$ cat config.mk
export PLATFORM = asap7
export DESIGN_NAME = uart_rx_fc
export DESIGN_NICKNAME = d
export VERILOG_FILES = /design/src/rtl/uart_pkg.sv /design/src/rtl/uart_rx_sampler.sv /design/src/rtl/uart_rx_fc.sv
export SDC_FILE = /design/constraint.sdc
export NUM_CORES = 1
export LEC_CHECK = 0
export BUFFER_PORTS_ARGS = -buffer_cell BUFx2_ASAP7_75t_R
export CELL_PAD_IN_SITES_DETAIL_PLACEMENT = 1
export CELL_PAD_IN_SITES_GLOBAL_PLACEMENT = 1
export CORE_UTILIZATION = 54
export CORNER = TC
export CTS_BUF_LIST = BUFx8_ASAP7_75t_R
export CTS_CLUSTER_DIAMETER = 5
export CTS_CLUSTER_SIZE = 8
export DETAILED_ROUTE_END_ITERATION = 8
export HOLD_SLACK_MARGIN = 3.0
export PLACE_DENSITY_LB_ADDON = 0.1
export RECOVER_POWER = 50
export SYNTH_ARGS = -nofsm -noshare
export SYNTH_HDL_FRONTEND = slang
export SYNTH_SLANG_ARGS = --single-unit
$ cat constraint.sdc
# times in ps, capacitances in fF
create_clock -name i_clk -period 460 [get_ports i_clk]
set_clock_uncertainty 15 [all_clocks]
set_input_delay 69 -clock i_clk [delete_from_list [all_inputs] [get_ports i_clk]]
set_output_delay 69 -clock i_clk [all_outputs]
set_load 1 [all_outputs]
$ cat src/rtl/uart_pkg.sv
// uart_pkg: items shared by the UART receiver and transmitter.
//   rx_state_e : 3-bit FSM state encoding
//   PAR_EVEN / PAR_ODD : parity-mode constants for i_par_odd
//   rx_flags_t : per-word status attributes
//   maj3       : 2-of-3 majority vote
package uart_pkg;

  typedef enum logic [2:0] {
    ST_IDLE      = 3'd0,
    ST_START     = 3'd1,
    ST_DATA      = 3'd2,
    ST_PAR       = 3'd3,
    ST_STOP      = 3'd4,
    ST_WAIT_IDLE = 3'd5
  } rx_state_e;

  localparam logic PAR_EVEN = 1'b0;
  localparam logic PAR_ODD  = 1'b1;

  typedef struct packed {
    logic par_err;
    logic frm_err;
    logic brk;
    logic overrun;
  } rx_flags_t;

  function automatic logic maj3(input logic a, input logic b, input logic c);
    return (a & b) | (a & c) | (b & c);
  endfunction

endpackage

$ cat src/rtl/uart_rx_sampler.sv
// uart_rx_sampler: input synchronizer plus 3-sample majority voter.
//   i_clk, i_rst_n : clock, async active-low reset
//   i_rx           : raw asynchronous serial line
//   i_smp          : sample strobe from the FSM (one per sample tick)
//   o_rx_s         : synchronized line
//   o_maj          : majority of the two stored samples and the current o_rx_s,
//                    so it is valid on the third sample tick of a bit
module uart_rx_sampler
  import uart_pkg::*;
#(
  parameter int SYNC_STAGES = 2
) (
  input  logic i_clk,
  input  logic i_rst_n,
  input  logic i_rx,
  input  logic i_smp,
  output logic o_rx_s,
  output logic o_maj
);

  logic [SYNC_STAGES-1:0] sync_q, sync_d;
  logic [1:0]             smp_q, smp_d;

  assign o_rx_s = sync_q[SYNC_STAGES-1];
  assign o_maj  = maj3(smp_q[1], smp_q[0], o_rx_s);

  always_comb begin
    sync_d = {sync_q[SYNC_STAGES-2:0], i_rx};
    smp_d  = smp_q;
    if (i_smp) smp_d = {smp_q[0], o_rx_s};
  end

  // Chain resets to the idle level so reset never looks like a start bit.
  always_ff @(posedge i_clk or negedge i_rst_n) begin
    if (!i_rst_n) begin
      sync_q <= '1;
      smp_q  <= 2'b11;
    end else begin
      sync_q <= sync_d;
      smp_q  <= smp_d;
    end
  end

endmodule

$ cat src/rtl/uart_rx_fc.sv
// uart_rx_fc: oversampling UART receiver with runtime parity, majority voting,
// false-start rejection, framing/parity/break/overrun flags and a valid/ready
// holding register.
//   i_clk, i_rst_n        : clock, async active-low reset
//   i_rx                  : serial line, idle high
//   i_s_tick              : oversample strobe, OSR per bit
//   i_par_en, i_par_odd   : parity present / odd parity, latched at frame start
//   i_ready               : consumer accepts the held word
//   o_valid, o_data       : holding register
//   o_par_err, o_frm_err, o_brk, o_overrun : attributes of o_data
//   o_busy                : FSM not idle
module uart_rx_fc
  import uart_pkg::*;
#(
  parameter int DBITS       = 8,
  parameter int SBITS       = 1,
  parameter int OSR         = 16,
  parameter int SYNC_STAGES = 2
) (
  input  logic             i_clk,
  input  logic             i_rst_n,
  input  logic             i_rx,
  input  logic             i_s_tick,
  input  logic             i_par_en,
  input  logic             i_par_odd,
  input  logic             i_ready,
  output logic             o_valid,
  output logic [DBITS-1:0] o_data,
  output logic             o_par_err,
  output logic             o_frm_err,
  output logic             o_brk,
  output logic             o_overrun,
  output logic             o_busy
);

  localparam int SW = $clog2(OSR);
  localparam int NW = (DBITS > 1) ? $clog2(DBITS) : 1;

  localparam logic [SW-1:0] S_LO   = SW'(OSR/2 - 1);
  localparam logic [SW-1:0] S_MID  = SW'(OSR/2);
  localparam logic [SW-1:0] S_VOTE = SW'(OSR/2 + 1);
  localparam logic [SW-1:0] S_LAST = SW'(OSR - 1);
  localparam logic [NW-1:0] N_LAST = NW'(DBITS - 1);
  localparam logic          STOP_LAST = 1'(SBITS - 1);

  rx_state_e        state_q, state_d;
  logic [SW-1:0]    s_q, s_d;
  logic [NW-1:0]    n_q, n_d;
  logic [DBITS-1:0] shreg_q, shreg_d;
  logic             par_bit_q, par_bit_d;
  logic             par_en_q, par_en_d;
  logic             par_odd_q, par_odd_d;
  logic             stop_n_q, stop_n_d;
  logic             stop_err_q, stop_err_d;

  logic             valid_q, valid_d;
  logic [DBITS-1:0] data_q, data_d;
  rx_flags_t        flags_q, flags_d;

  logic rx_s, maj;
  logic active, tick_act, smp;
  logic s_vote, s_last;
  logic commit, consume;
  logic frm_err_c, par_err_c, brk_c;

  assign active   = (state_q == ST_START) || (state_q == ST_DATA) ||
                    (state_q == ST_PAR)   || (state_q == ST_STOP);
  assign tick_act = i_s_tick & active;
  assign s_vote   = (s_q == S_VOTE);
  assign s_last   = (s_q == S_LAST);
  assign smp      = tick_act & ((s_q == S_LO) | (s_q == S_MID) | s_vote);

  uart_rx_sampler #(.SYNC_STAGES(SYNC_STAGES)) u_smp (
    .i_clk   (i_clk),
    .i_rst_n (i_rst_n),
    .i_rx    (i_rx),
    .i_smp   (smp),
    .o_rx_s  (rx_s),
    .o_maj   (maj)
  );

  // Word attributes, evaluated at the vote of the last stop bit.
  assign frm_err_c = stop_err_q | ~maj;
  assign par_err_c = par_en_q & ((^shreg_q ^ par_bit_q) != par_odd_q);
  assign brk_c     = frm_err_c & (shreg_q == '0) & (~par_en_q | ~par_bit_q);

  always_comb begin
    state_d    = state_q;
    s_d        = s_q;
    n_d        = n_q;
    shreg_d    = shreg_q;
    par_bit_d  = par_bit_q;
    par_en_d   = par_en_q;
    par_odd_d  = par_odd_q;
    stop_n_d   = stop_n_q;
    stop_err_d = stop_err_q;
    commit     = 1'b0;

    if (tick_act) s_d = s_last ? '0 : s_q + 1'b1;

    case (state_q)
      ST_IDLE: begin
        if (!rx_s) begin
          state_d   = ST_START;
          s_d       = '0;
          par_en_d  = i_par_en;
          par_odd_d = i_par_odd;
        end
      end
      ST_START: begin
        if (tick_act) begin
          if (s_vote && maj) begin
            state_d = ST_IDLE;
          end else if (s_last) begin
            state_d = ST_DATA;
            n_d     = '0;
          end
        end
      end
      ST_DATA: begin
        if (tick_act) begin
          if (s_vote) shreg_d = {maj, shreg_q[DBITS-1:1]};
          if (s_last) begin
            if (n_q == N_LAST) begin
              state_d    = par_en_q ? ST_PAR : ST_STOP;
              stop_n_d   = 1'b0;
              stop_err_d = 1'b0;
            end else begin
              n_d = n_q + 1'b1;
            end
          end
        end
      end
      ST_PAR: begin
        if (tick_act) begin
          if (s_vote) par_bit_d = maj;
          if (s_last) begin
            state_d    = ST_STOP;
            stop_n_d   = 1'b0;
            stop_err_d = 1'b0;
          end
        end
      end
      ST_STOP: begin
        if (tick_act) begin
          if (s_vote) begin
            if (stop_n_q == STOP_LAST) begin
              // Leave mid-bit so the next start edge can be caught early.
              commit  = 1'b1;
              state_d = frm_err_c ? ST_WAIT_IDLE : ST_IDLE;
            end else begin
              stop_err_d = frm_err_c;
            end
          end else if (s_last) begin
            stop_n_d = stop_n_q + 1'b1;
          end
        end
      end
      ST_WAIT_IDLE: begin
        if (rx_s) state_d = ST_IDLE;
      end
      default: state_d = ST_IDLE;
    endcase
  end

  // Holding register: consume is applied before a same-cycle commit.
  always_comb begin
    consume = valid_q & i_ready;
    valid_d = valid_q & ~consume;
    data_d  = data_q;
    flags_d = flags_q;
    if (commit) begin
      valid_d         = 1'b1;
      data_d          = shreg_q;
      flags_d.par_err = par_err_c;
      flags_d.frm_err = frm_err_c;
      flags_d.brk     = brk_c;
      flags_d.overrun = valid_q & ~i_ready;
    end
  end

  always_ff @(posedge i_clk or negedge i_rst_n) begin
    if (!i_rst_n) begin
      state_q    <= ST_IDLE;
      s_q        <= '0;
      n_q        <= '0;
      shreg_q    <= '0;
      par_bit_q  <= 1'b0;
      par_en_q   <= 1'b0;
      par_odd_q  <= 1'b0;
      stop_n_q   <= 1'b0;
      stop_err_q <= 1'b0;
      valid_q    <= 1'b0;
      data_q     <= '0;
      flags_q    <= '0;
    end else begin
      state_q    <= state_d;
      s_q        <= s_d;
      n_q        <= n_d;
      shreg_q    <= shreg_d;
      par_bit_q  <= par_bit_d;
      par_en_q   <= par_en_d;
      par_odd_q  <= par_odd_d;
      stop_n_q   <= stop_n_d;
      stop_err_q <= stop_err_d;
      valid_q    <= valid_d;
      data_q     <= data_d;
      flags_q    <= flags_d;
    end
  end

  assign o_valid   = valid_q;
  assign o_data    = data_q;
  assign o_par_err = flags_q.par_err;
  assign o_frm_err = flags_q.frm_err;
  assign o_brk     = flags_q.brk;
  assign o_overrun = flags_q.overrun;
  assign o_busy    = (state_q != ST_IDLE);

endmodule

== Word level (Yosys, flattened, before mapping) ==
Cells that the tools add are included.
W data, S select, Z words.

* Flip-flop bits (word level): 40
* Bits of input ports: 7
* Word-level logic and storage cells: 135

* Add/subtract/negate cells: 3
* Equal/unequal tests: 29
* Muxes and demuxes: 45
* Bitwise gates (word level): 24
* Reduce and logical (&&, ||, !) cells: 17

{| class="wikitable"
|+ Operators by type and width
! cell !! count
|-
| $mux W3 || 21
|-
| $ne A2 B2 Y1 const B || 15
|-
| $pmux W3 S6 || 1
|-
| $reduce_and A9 Y1 || 2
|-
| $mux W1 || 16
|-
| $mux W4 || 4
|-
| $eq A4 B4 Y1 const B || 3
|-
| $reduce_and A12 Y1 || 1
|-
| $and A1 B1 Y1 || 11
|-
| $eq A3 B3 Y1 const B || 3
|-
| $logic_not A8 Y1 || 1
|-
| $reduce_xor A8 Y1 || 1
|-
| $reduce_and A7 Y1 || 1
|-
| $eq A3 B2 Y1 const B || 2
|-
| $not A1 Y1 || 6
|-
| $or A1 B1 Y1 || 6
|-
| $pmux W1 S3 || 2
|-
| $pmux W3 S2 || 1
|-
| $reduce_and A3 Y1 || 2
|-
| $reduce_bool A3 Y1 || 2
|-
| $add A4 B1 Y4 const B || 1
|-
| $eq A4 B3 Y1 const B || 1
|-
| $ne A2 B1 Y1 const B || 2
|-
| $add A3 B1 Y3 const B || 1
|-
| 10 further kinds || 12
|}

== Logic depth before layout (Yosys ltp) ==
Gate-level depths: netlist of run 1.

* Depth after elaboration: 10
* Mapped depth: 8
* Gate-level depth less buffers: 6

== Hierarchy ==
A second synthesis of run 1 with hierarchy kept.

* Cell total of the unflattened synthesis: 235
* Area, all modules: 33.272 um^2

{| class="wikitable"
|+ By module, submodules not included
! module !! times used !! cells an instance !! area an instance (um^2)
|-
| uart_rx_fc || 1 || 220 || 30.953
|-
| uart_rx_sampler || 1 || 15 || 2.318
|}

== Least setup slack after synthesis of run 1 ==
OpenSTA, ideal clock, no wires.

* Path type: register to register
* Start point: register s_q[3]
* End point: register state_q[1]
* Arrival time: 275.7 ps
* Setup slack: 150.4 ps
* Stages on the path, launching flop included: 7
* Clock period less this slack: 309.6 ps
* Cells stage by stage: DFFASRHQNx1 > OR4x1 > AND4x1 > AO221x1 > OR4x1 > INVx1 > OA21x2

* Longest elaborated chain between the ends: 5
* Elaborated cells between the ends (all ways): 11
* Those cells by class: eq/ne (6); mux (3); reduce/logical (2)

{| class="wikitable"
|+ Ends and longest elaborated chain
! element !! line !! text
|-
| from (decl) || uart_rx_fc.sv:47 || <nowiki>logic [SW-1:0] s_q, s_d;</nowiki>
|-
| from (signal assigned) || uart_rx_fc.sv:185 || <nowiki>s_q <= '0;</nowiki>
|-
| from (signal assigned) || uart_rx_fc.sv:198 || <nowiki>s_q <= s_d;</nowiki>
|-
| $eq A4 B4 Y1 || uart_rx_fc.sv:69 || <nowiki>assign s_vote = (s_q == S_VOTE);</nowiki>
|-
| $logic_and A1 B1 Y1 || uart_rx_fc.sv:112 || <nowiki>if (s_vote && maj) begin</nowiki>
|-
| $mux W3 || uart_rx_fc.sv:112 ||
|-
| $mux W3 || uart_rx_fc.sv:111 || <nowiki>if (tick_act) begin</nowiki>
|-
| $pmux W3 S6 || uart_rx_fc.sv:101 || <nowiki>case (state_q)</nowiki>
|-
| to (signal assigned) || uart_rx_fc.sv:197 || <nowiki>state_q <= state_d;</nowiki>
|-
| to (decl) || uart_rx_fc.sv:46 || <nowiki>rx_state_e state_q, state_d;</nowiki>
|}

Several ways; a longest one is shown, not always the timed one. The select of a mux whose other input is x is not followed.
A chain may end at the register's enable or synchronous reset.

== Worst setup path in the final report of run 1 ==
* Start point: register state_q[0]
* End point: register data_q[2], in the netlist o_data[2]

* Longest elaborated chain between the ends: 7
* Elaborated cells between the ends (all ways): 10
* Those cells by class: eq/ne (4); mux (2); bitwise (1); reduce/logical (3)

{| class="wikitable"
|+ Ends and longest elaborated chain
! element !! line !! text
|-
| $eq A3 B1 Y1 or $eq A3 B2 Y1 (tied branches) || uart_rx_fc.sv:66 || <nowiki>assign active = (state_q == ST_START) || (state_q == ST_DATA) ||</nowiki>
|-
| $logic_or A1 B1 Y1 (2 in a row) || uart_rx_fc.sv:66 ||
|-
| $logic_or A1 B1 Y1 || uart_rx_fc.sv:67 || <nowiki>(state_q == ST_PAR) || (state_q == ST_STOP);</nowiki>
|-
| $and A1 B1 Y1 || uart_rx_fc.sv:68 || <nowiki>assign tick_act = i_s_tick & active;</nowiki>
|-
| $mux W1 || uart_rx_fc.sv:145 || <nowiki>if (tick_act) begin</nowiki>
|-
| $mux W1 (*) || uart_rx_fc.sv:101 ||
|-
| to (signal assigned) || uart_rx_fc.sv:207 || <nowiki>data_q <= data_d;</nowiki>
|-
| to (decl) || uart_rx_fc.sv:57 || <nowiki>logic [DBITS-1:0] data_q, data_d;</nowiki>
|}

Mark *: on every way between the ends. The rest lies on a longest branch, timed or not.

==> tab_implementation.tex, run 1 <==
\begin{tabular}{lr}
\hline
Metric & Value \\
\hline
\multicolumn{2}{l}{\textbf{Status}} \\
Status & finished clean \\
\multicolumn{2}{l}{\textbf{Routing}} \\
First-pass iteration count of the detailed router & 2 \\
Antenna viol nets, final & 0 \\
Residual DRC count & 0 \\
Detailed-route wire length & 623 um \\
Routed len/inst & 1.81 um \\
Post-detailed-route via-to-cell ratio & 6.60 \\
First-iteration detailed-routing DRC count & 55 \\
Total number of vias & 2270 \\
\multicolumn{2}{l}{\textbf{Finish}} \\
Share of final-layout standard cells stronger than drive strength 1 & 0.309 \\
Commonest cells after routing, fill and taps aside & 40 x DFFASRHQNx1, 40 x TIEHIx1, 31 x INVx1 \\
Post-route design area & 38.0 um2 \\
Count of non-filler cells in the finished layout & 344 \\
Antenna fix cells & 0 \\
P\&R area growth vs syn & 15.9\% \\
Final core utilization & 0.652 \\
Net count, final & 294 \\
\multicolumn{2}{l}{\textbf{Yosys}} \\
Commonest register cell after synthesis & DFFASRHQNx1 \\
Post-synthesis instance area & 32.8 um2 \\
Share of the yosys chip area belonging to registers & 0.462 \\
Flops \& latches, synth & 40 \\
Fraction of registers with async set or reset after synthesis & 1.00 \\
Number of warning messages in the yosys log & 1 \\
Yosys cell types & 28 \\
Gate count of the mapped netlist & 230 \\
Post-Syn Area per Cell & 0.143 um2 \\
\multicolumn{2}{l}{\textbf{Global route}} \\
Overall routing resource usage & 0.0820 \\
Overflow left after global routing & 0 \\
Pin count of the biggest net entering global routing & 41 \\
Wire length of the first global-routing pass & 1020 um \\
Number of global-route vias before repair & 2167 \\
\multicolumn{2}{l}{\textbf{Floorplanning}} \\
IO Count & 21 \\
Count of standard-cell rows & 28 \\
Horiz. Die Dim & 9.80 um \\
Die ar. & 95.9 um2 \\
Initial cell density of the core & 0.562 \\
Core Area & 58.4 um2 \\
Die boundary height & 9.80 um \\
\multicolumn{2}{l}{\textbf{Worst setup path}} \\
Launching element type of the critical path & register \\
Type of the worst setup path & register to register \\
Arrival time of the worst setup path & 359 ps \\
Required time of the critical path & 476 ps \\
Cells on worst reg2reg path & 5 \\
Endpoint type of the worst setup path & register \\
Maximum net fanout on the critical path & 20 \\
\multicolumn{2}{l}{\textbf{CTS}} \\
TritonCTS clock tree & done \\
Clock Sinks & 40 \\
Clock insertion delay at the later pin of the skew report & 49 ps \\
Post-cts sizing count & 0 \\
CTS H-Tree Depth & 2 \\
Hold\_buf cts & 0 \\
Master cell of the clock root buffer & BUFx8 \\
Clock transition time at the flip-flop clock pins of the worst setup and hold paths & 17 ps \\
CTS max path bufs & 2 \\
Number of buffers inserted during clock tree synthesis & 5 \\
Setup repair bufs after CTS & 0 \\
\multicolumn{2}{l}{\textbf{STA}} \\
Final period util & 0.747 \\
Final Max Slew Viols & 0 \\
RSZ-0062 raised after global routing & false \\
Final hold violation count & 0 \\
Slew at the pin closest to its max-slew limit & 179 ps \\
Final number of setup-violating endpoints & 0 \\
Worst hold slack across all endpoints & 5.79 ps \\
Sum of negative setup slack & 0 ps \\
Max Freq & 2910 MHz \\
Shortest period the worst path allows & 343 ps \\
Min setup slack post-route & 117 ps \\
Relative max-transition margin & 0.441 \\
\multicolumn{2}{l}{\textbf{Power}} \\
Worst-case vdd ir drop & 0.00250 V \\
Power after layout & 0.441 mW \\
Leak & 28.1 nW \\
Power per cell area & 11600 nW/um2 \\
\multicolumn{2}{l}{\textbf{Job}} \\
Max-cap violations & 0 \\
\multicolumn{2}{l}{\textbf{Placement}} \\
IO Port Bufs & 20 \\
\# placed instances & 336 \\
Instance area at placement & 36.8 um2 \\
Place WS & 118 ps \\
Post-detailed-placement half-perimeter wirelength & 467 um \\
Routability cong. & 0.525 \\
\multicolumn{2}{l}{\textbf{Min path}} \\
Hold depth & 1 \\
Hold/Removal Path Class & input port to register \\
\hline
\end{tabular}
critical path, stage by stage, from the launching register on:
cell,delay [ps]
DFFASRHQNx1,90
NAND2x1,41
NOR2x1,33
AND4x1,85
NAND2x1,32
OA21x2,26
layout make-up:
class / count / area [um2]
Clock buffer: 6 / 1.05
Clock inverter: 2 / 0.175
Fill cell: 443 / 20.3
Inverter: 32 / 1.41
Multi-Input combinational cell: 148 / 15.4
Sequential cell: 40 / 15.2
Tap cell: 56 / 1.63
Tie cell: 40 / 1.75
Timing Repair Buffer: 20 / 1.46
cell families (layout without fill, tap and decap cells):
family,after synthesis,in the layout,share of synthesized area
flip-flops,40,40,0.462
other,1,40,0.00133
adder cells (fa/ha/maj),1,1,0.00400
XOR/XNOR,12,12,0.0586
buffers and inverters,41,60,0.0675
AND/OR/NAND/NOR,74,74,0.207
AO/OA/AOI/OAI,61,61,0.199
flip-flops by register name, summed over array words and instances (netlist names), 2 cells and up:
signal,count
n_q,3
u_smp.sync_q,2
state_q,3
shreg_q,8
s_q,4
o_data,8
u_smp.smp_q,2
synth_stat cells (8+ instances only):
cell type | n | share of area
OA21x2 | 21 | 0.065
AOI21x1 | 11 | 0.039
XNOR2x2 | 10 | 0.049
DFFASRHQNx1 | 40 | 0.46
INVx1 | 31 | 0.041
AO21x1 | 11 | 0.029
AND3x1 | 10 | 0.027
NOR2x1 | 8 | 0.021
OR3x1 | 8 | 0.021
NAND2x1 | 15 | 0.040
AND2x2 | 13 | 0.035
power breakdown:
group / total (mW) / switching [mW] / internal, mW
clock: 0.0842 / 0.0376 / 0.0465
combinational: 0.191 / 0.0930 / 0.0984
sequential: 0.165 / 0.0355 / 0.130
total: 0.441 / 0.166 / 0.275
path summary, 6_finish.rpt:
path,start,to,slack (ps)
worst max-delay path,state_q[0],o_data[2],117
worst min-delay path,i_rx,u_smp.sync_q[0],6
worst max register to register,state_q[0],o_data[2],117
worst min register to register,u_smp.sync_q[0],u_smp.sync_q[1],33
max in group asynchronous,i_rst_n,u_smp.smp_q[1],321
min in group asynchronous,i_rst_n,par_odd_q,36
layer usage:
metal,global-route usage,wire length (um),up-vias
M7,0,0,-
M6,0,0,0
M5,0.0210,11,0
M4,0.0218,46,16
M3,0.177,331,111
M2,0.178,233,1295
M1,-,-,848
No activity file was read; power rests on OpenSTA's default activity.
==> run 2, diff against run 1 <==
--- a/config.mk
+++ b/config.mk
@@ -5,10 +5,11 @@
 export SDC_FILE = /design/constraint.sdc
 export NUM_CORES = 1
 export LEC_CHECK = 0
+export ABC_AREA = 1
 export BUFFER_PORTS_ARGS = -buffer_cell BUFx2_ASAP7_75t_R
 export CELL_PAD_IN_SITES_DETAIL_PLACEMENT = 1
 export CELL_PAD_IN_SITES_GLOBAL_PLACEMENT = 1
-export CORE_UTILIZATION = 54
+export CORE_UTILIZATION = 46
 export CORNER = TC
 export CTS_BUF_LIST = BUFx8_ASAP7_75t_R
 export CTS_CLUSTER_DIAMETER = 5
==> constraint.sdc (replaced) <==
# times in ps, capacitances in fF
create_clock -name i_clk -period 290 [get_ports i_clk]
set_clock_uncertainty 15 [all_clocks]
set_input_delay 43.5 -clock i_clk [delete_from_list [all_inputs] [get_ports i_clk]]
set_output_delay 43.5 -clock i_clk [all_outputs]
set_load 1 [all_outputs]
==> run 2 against run 1 <==
Flip-flop and latch count stayed put. First-iteration DRC count is 9.1% higher. Worst hold slack better by 0.35 ps. Combinational power is 140% higher. Sequential power is 21% higher. Clock power is 46% higher. Wire length is 15% higher. Total power is 77% higher. Critical path depth is 5 higher. Setup slack worse by 110 ps. Final area is 29% higher. Critical path type unchanged. Cell count is 30% higher.
==> tab_implementation.tex, run 2 <==
\begin{tabular}{lr}
\hline
Metric & Value \\
\hline
\multicolumn{2}{l}{\textbf{Status}} \\
Status & finished clean \\
\multicolumn{2}{l}{\textbf{STA}} \\
Final number of setup-violating endpoints & 0 \\
Slew at the pin closest to its max-slew limit & 140 ps \\
Final Max Slew Viols & 0 \\
RSZ-0062 raised after global routing & true \\
Shortest period the worst path allows & 288 ps \\
Final period util & 0.993 \\
Final hold violation count & 0 \\
Relative max-transition margin & 0.562 \\
Min setup slack post-route & 2.03 ps \\
Max Freq & 3470 MHz \\
\multicolumn{2}{l}{\textbf{Yosys}} \\
Number of warning messages in the yosys log & 1 \\
Yosys cell types & 29 \\
Post-Syn Area per Cell & 0.141 um2 \\
Flops \& latches, synth & 40 \\
Top cells by count, synth & 41 x NAND2x1, 40 x DFFASRHQNx1, 35 x INVx1, 31 x OAI21x1, 25 x NOR2x1 \\
Main area contributors after synthesis & DFFASRHQNx1 39\%, OAI21x1 9.4\%, NAND2x1 9.3\% \\
Share of the yosys chip area belonging to registers & 0.394 \\
Gate count of the mapped netlist & 273 \\
Post-synthesis instance area & 38.5 um2 \\
Yosys top cell by area & DFFASRHQNx1 \\
Fraction of registers with async set or reset after synthesis & 1.00 \\
Commonest register cell after synthesis & DFFASRHQNx1 \\
Fraction of synthesized cell area taken by the top area cell type & 0.394 \\
Most common cell in the netlist & NAND2x1 \\
\multicolumn{2}{l}{\textbf{Power}} \\
Cell-internal power & 0.435 mW \\
Fraction of power spent switching nets & 0.442 \\
Power per cell area & 15900 nW/um2 \\
Clock share of power & 0.157 \\
Power after layout & 0.781 mW \\
Sequential power share & 0.257 \\
Leak & 42.8 nW \\
Net Switching & 0.345 mW \\
Worst-case vdd ir drop & 0.00341 V \\
Combinational share of power & 0.586 \\
\multicolumn{2}{l}{\textbf{CTS}} \\
Number of buffers inserted during clock tree synthesis & 5 \\
CTS max path bufs & 2 \\
CTS H-Tree Depth & 2 \\
TritonCTS clock tree & done \\
Clock insertion delay at the later pin of the skew report & 49 ps \\
Master cell of the clock root buffer & BUFx8 \\
Clock transition time at the flip-flop clock pins of the worst setup and hold paths & 17 ps \\
Clock Sinks & 40 \\
\multicolumn{2}{l}{\textbf{Routing}} \\
Routed len/inst & 1.60 um \\
Total number of vias & 2611 \\
Post-detailed-route via-to-cell ratio & 5.83 \\
First-pass iteration count of the detailed router & 3 \\
First-iteration detailed-routing DRC count & 60 \\
Antenna viol nets, final & 0 \\
Residual DRC count & 0 \\
Detailed-route wire length & 719 um \\
\multicolumn{2}{l}{\textbf{Worst setup path}} \\
Standard cell with the maximum stage delay on the critical path & DFFASRHQNx1 \\
Crit-path max cell delay & 65 ps \\
Launching element type of the critical path & register \\
Endpoint type of the worst setup path & register \\
Cell chain of the critical path & BUFx6f -> INVx5 -> NAND3x2 -> NAND2x2 -> NAND2x2 -> AOI21x1 -> BUFx6f -> NAND2x2 -> BUFx6f -> OAI21x1 \\
Flop2flop setup slack & 2 ps \\
Cells on worst reg2reg path & 10 \\
Maximum net fanout on the critical path & 7 \\
Type of the worst setup path & register to register \\
Required time of the critical path & 304 ps \\
Arrival time of the worst setup path & 302 ps \\
\multicolumn{2}{l}{\textbf{Floorplanning}} \\
Die ar. & 124 um2 \\
Initial cell density of the core & 0.476 \\
Count of standard-cell rows & 33 \\
Die boundary height & 11.1 um \\
IO Count & 21 \\
Core Area & 80.8 um2 \\
Horiz. Die Dim & 11.1 um \\
\multicolumn{2}{l}{\textbf{Finish}} \\
Commonest cells after routing, fill and taps aside & 40 x DFFASRHQNx1, 40 x TIEHIx1, 36 x NAND2x1 \\
Net count, final & 388 \\
Antenna fix cells & 0 \\
P\&R area growth vs syn & 27.1\% \\
Share of final-layout standard cells stronger than drive strength 1 & 0.343 \\
\multicolumn{2}{l}{\textbf{Global route}} \\
Wire length of the first global-routing pass & 1180 um \\
Number of global-route vias before repair & 2618 \\
Overflow left after global routing & 0 \\
Pin count of the biggest net entering global routing & 30 \\
Overall routing resource usage & 0.0746 \\
\multicolumn{2}{l}{\textbf{Min path}} \\
Hold/Removal Path Class & input port to register \\
Hold depth & 3 \\
\multicolumn{2}{l}{\textbf{Placement}} \\
Routability cong. & 0.515 \\
Place WS & -9.73 ps \\
IO Port Bufs & 20 \\
Post-detailed-placement half-perimeter wirelength & 555 um \\
\multicolumn{2}{l}{\textbf{Job}} \\
Max-cap violations & 0 \\
\hline
\end{tabular}
## run 2: cell types whose count changed in the layout (fill, tap and decap cells not counted), sizes merged, moves of 7 or more
cell and delta:
OAI21 +24, XOR2 +8, NOR2 +17, OA21 -17, BUF +48, NAND2 +40, INV +7, NAND3 +11
XNOR2 -9
## run 2: worst paths after layout
| kind | end | from |
|---|---|---|
| max | shreg_q[0] | state_q[2] |
| min | o_overrun | i_ready |
| max reg2reg | shreg_q[0] | state_q[2] |
| min reg2reg | u_smp.sync_q[1] | u_smp.sync_q[0] |
| max in group asynchronous | o_data[5] | i_rst_n |
| min in group asynchronous | s_q[0] | i_rst_n |
## run 2: cells by family (layout without fill, tap and decap cells)
family	Yosys count	in the layout	share of synthesized area
and+or+nand+nor	113	113	0.303
AOI/OAI and AO/OA	62	62	0.173
buffers and inverters	45	115	0.0795
DFF	40	40	0.394
xor gates and xnor gates	11	11	0.0458
adders and majority gates	1	1	0.00341
other	1	40	0.00114
## run 2: area by class of cell
type | instances | area (um2)
Clock buffer | 5 | 0.875
Clock inverter | 3 | 0.175
Fill cell | 626 | 31.9
Inverter | 38 | 1.84
Multi-Input combinational cell | 187 | 20.8
Sequential cell | 40 | 15.2
Tap cell | 66 | 1.92
Tie cell | 40 | 1.75
Timing Repair Buffer | 69 | 6.40
## run 2: power groups by stage
stage / clock network [mW] / registers, mW / logic [mW]
finish: 0.123 / 0.200 / 0.457
CTS: 0.124 / 0.200 / 0.440
detailed placement: 0 / 0.204 / 0.433
global route: 0.129 / 0.202 / 0.479
floorplan: 0 / 0.206 / 0.346
global placement: 0 / 0.203 / 0.428
## run 2: through the flow
stage                     std cells  instance area (um2)  hold WS [ps]   util  setup TNS (ps)
after floorplan                 312                 40.4          1.83      -            -306
after global placement          425                 46.0          33.1  0.569           -8.67
after detailed placement        425                 46.0          33.9  0.569           -35.7
after CTS                       438                 47.4          6.15  0.587               0
after global routing            448                 49.0          7.10  0.606            -108
final                           448                 49.0          6.13  0.606               0
## run 2: timing repair
item | in CTS | in global routing
endpoints found under the hold margin | 2 | 0
hold buffers | 3 | 0
gates resized for setup | 1 | 10
cloned | 0 | 1
endpoints found under the setup margin | 10 | 17
pin swaps | 1 | 7
setup buffers | 2 | 9
## run 2: layer usage
| metal | up-vias | global-route usage | wire, um |
|---|---|---|---|
| M2 | 1483 | 0.153 | 273 |
| M3 | 76 | 0.169 | 395 |
| M5 | 0 | 0.0200 | 16 |
| M4 | 18 | 0.0173 | 34 |
| M1 | 1034 | - | - |
| M7 | - | 0 | 0 |
| M6 | 0 | 0 | 0 |
## run 2: critical path, delay by kind of cell, from the launching register on
kind | cells | cell delay (ps)
AND/OR/NAND/NOR | 4 | 57
flip-flops | 1 | 65
buffers and inverters | 4 | 91
AO/OA/AOI/OAI | 2 | 35
==> run 3, diff against run 2 <==
--- a/config.mk
+++ b/config.mk
@@ -5,11 +5,10 @@
 export SDC_FILE = /design/constraint.sdc
 export NUM_CORES = 1
 export LEC_CHECK = 0
-export ABC_AREA = 1
 export BUFFER_PORTS_ARGS = -buffer_cell BUFx2_ASAP7_75t_R
 export CELL_PAD_IN_SITES_DETAIL_PLACEMENT = 1
 export CELL_PAD_IN_SITES_GLOBAL_PLACEMENT = 1
-export CORE_UTILIZATION = 46
+export CORE_UTILIZATION = 38
 export CORNER = TC
 export CTS_BUF_LIST = BUFx8_ASAP7_75t_R
 export CTS_CLUSTER_DIAMETER = 5
==> run 3 against run 2 <==
The run now ends with negative setup slack unresolved. Total power shrank 3.0%. Utilization shrank 11 points. Count of clock-buffer cells in the layout is the same. Register-to-register slack lost 7 ps. Combinational power shrank 13%.
==> tab_implementation.tex, run 3 (synthesis gave the netlist of run 1 again) <==
\begin{tabular}{lr}
\hline
Metric & Value \\
\hline
\multicolumn{2}{l}{\textbf{Routing}} \\
Residual DRC count & 0 \\
Routed len/inst & 1.67 um \\
Total number of vias & 2423 \\
First-pass iteration count of the detailed router & 4 \\
Antenna viol nets, final & 0 \\
Detailed-route wire length & 668 um \\
Post-detailed-route via-to-cell ratio & 6.04 \\
First-iteration detailed-routing DRC count & 50 \\
\multicolumn{2}{l}{\textbf{Global route}} \\
Wire length of the first global-routing pass & 1110 um \\
Number of global-route vias before repair & 2251 \\
Overall routing resource usage & 0.0685 \\
Pin count of the biggest net entering global routing & 26 \\
Overflow left after global routing & 0 \\
\multicolumn{2}{l}{\textbf{Worst setup path}} \\
Worst setup path start & s\_q[2] \\
Endpoint type of the worst setup path & register \\
Type of the worst setup path & register to register \\
Maximum net fanout on the critical path & 4 \\
Crit-path max cell delay & 71 ps \\
Arrival time of the worst setup path & 323 ps \\
Critical path endpoint & state\_q[1] \\
Required time of the critical path & 318 ps \\
Reg-to-reg critical path endpoint & state\_q[1] \\
Flop2flop setup slack & -5 ps \\
Launching element type of the critical path & register \\
Cells on worst reg2reg path & 6 \\
Crit Reg-Reg Startpoint & s\_q[2] \\
Cell chain of the critical path & OR4x1 -> AND4x1 -> AO221x1 -> OR4x1 -> AO221x1 -> OA21x2 \\
Standard cell with the maximum stage delay on the critical path & DFFASRHQNx1 \\
\multicolumn{2}{l}{\textbf{Finish}} \\
Share of final-layout standard cells stronger than drive strength 1 & 0.411 \\
Antenna fix cells & 0 \\
Final core utilization & 0.501 \\
Count of non-filler cells in the finished layout & 401 \\
P\&R area growth vs syn & 29.3\% \\
Post-route design area & 42.4 um2 \\
Net count, final & 339 \\
Commonest cells after routing, fill and taps aside & 40 x DFFASRHQNx1, 40 x TIEHIx1, 34 x BUFx3 \\
\multicolumn{2}{l}{\textbf{CTS}} \\
CTS H-Tree Depth & 2 \\
Number of buffers inserted during clock tree synthesis & 5 \\
Clock insertion delay at the later pin of the skew report & 48 ps \\
CTS max path bufs & 2 \\
TritonCTS clock tree & done \\
Clock transition time at the flip-flop clock pins of the worst setup and hold paths & 16 ps \\
Master cell of the clock root buffer & BUFx8 \\
Clock Sinks & 40 \\
\multicolumn{2}{l}{\textbf{STA}} \\
Relative max-transition margin & 0.639 \\
Final Max Slew Viols & 0 \\
Min setup slack post-route & -4.97 ps \\
Final period util & 1.02 \\
Final hold violation count & 0 \\
RSZ-0062 raised after global routing & true \\
Shortest period the worst path allows & 295 ps \\
Final number of setup-violating endpoints & 4 \\
Slew at the pin closest to its max-slew limit & 116 ps \\
Sum of negative setup slack & -6.67 ps \\
Max Freq & 3390 MHz \\
\multicolumn{2}{l}{\textbf{Status}} \\
Violated checks & negative setup slack \\
Status & finished, violations left \\
\multicolumn{2}{l}{\textbf{Floorplanning}} \\
Count of standard-cell rows & 34 \\
Die boundary height & 11.3 um \\
IO Count & 21 \\
Horiz. Die Dim & 11.3 um \\
Core Area & 84.8 um2 \\
Initial cell density of the core & 0.387 \\
Die ar. & 128 um2 \\
\multicolumn{2}{l}{\textbf{Placement}} \\
Post-detailed-placement half-perimeter wirelength & 503 um \\
IO Port Bufs & 20 \\
Instance area at placement & 40.4 um2 \\
Place WS & -9.24 ps \\
\# placed instances & 383 \\
Routability cong. & 0.589 \\
\multicolumn{2}{l}{\textbf{Min path}} \\
Hold depth & 3 \\
Hold/Removal Path Class & input port to register \\
\multicolumn{2}{l}{\textbf{Power}} \\
Leak & 34.9 nW \\
Power per cell area & 17800 nW/um2 \\
Worst-case vdd ir drop & 0.00469 V \\
\multicolumn{2}{l}{\textbf{Job}} \\
Max-cap violations & 0 \\
\hline
\end{tabular}
-- run 3: cell types whose count changed in the layout (fill, tap and decap cells not counted), sizes merged, moves of 9 or more --
| cell | before | now |
|---|---|---|
| XNOR2 | 1 | 10 |
| NAND3 | 11 | 0 |
| NAND2 | 55 | 15 |
| NOR2 | 25 | 8 |
| OAI21 | 31 | 7 |
| OA21 | 4 | 21 |
-- run 3: how the worst min path moves through the flow --
stage                    start              end  slack, ps
6_report               i_ready          o_valid          8
5_1_grt                i_ready          o_valid          6
4_1_cts                i_ready          o_valid          7
3_5_place_dp              i_rx  u_smp.sync_q[0]         35
3_3_place_gp   u_smp.sync_q[0]  u_smp.sync_q[1]         33
2_1_floorplan          i_rst_n   u_smp.smp_q[0]          2
-- run 3: repair_timing --
item | 4_1_cts | 5_1_grt
hold buffers | 6 | 0
pin swaps | 2 | 1
setup buffers | 2 | 1
setup endpoints to repair | 4 | 16
hold endpoints to repair | 24 | 0
cloned | 0 | 1
gates resized for setup | 0 | 6
-- run 3: routing by layer --
| layer | track usage | vias up | wire, um |
|---|---|---|---|
| M7 | 0 | - | 0 |
| M6 | 0 | 0 | 0 |
| M5 | 0.0204 | 0 | 17 |
| M4 | 0.0161 | 16 | 35 |
| M3 | 0.131 | 105 | 323 |
| M2 | 0.168 | 1364 | 291 |
| M1 | - | 938 | - |
-- run 3: layout make-up --
class	count	area [um2]
inverters	32	1.43
clock inverters	3	0.219
multi-input cells	148	15.5
well taps	68	1.98
repair buffers	65	5.53
fillers	591	42.3
flip-flops and latches	40	15.2
tie cells	40	1.75
clock buffers	5	0.875
-- run 3: critical path: cells and delay by family (launching register included) --
| family | cells | cell delay, ps |
|---|---|---|
| compound gates | 3 | 87 |
| flops | 1 | 71 |
| simple gates | 3 | 116 |
-- run 3: per-stage QoR --
step	power (mW)	hold WS (ps)
final	0.757	7.77
after CTS	0.758	7.45
after floorplan	0.516	1.83
after detailed placement	0.628	34.9
after global placement	0.625	32.9
after global routing	0.788	6.29
-- run 3: report_power, final --
group | internal [mW] | total [mW] | switching, mW
Clock | 0.0627 | 0.122 | 0.0595
Combinational | 0.214 | 0.398 | 0.184
Sequential | 0.206 | 0.237 | 0.0310
Total | 0.483 | 0.757 | 0.275
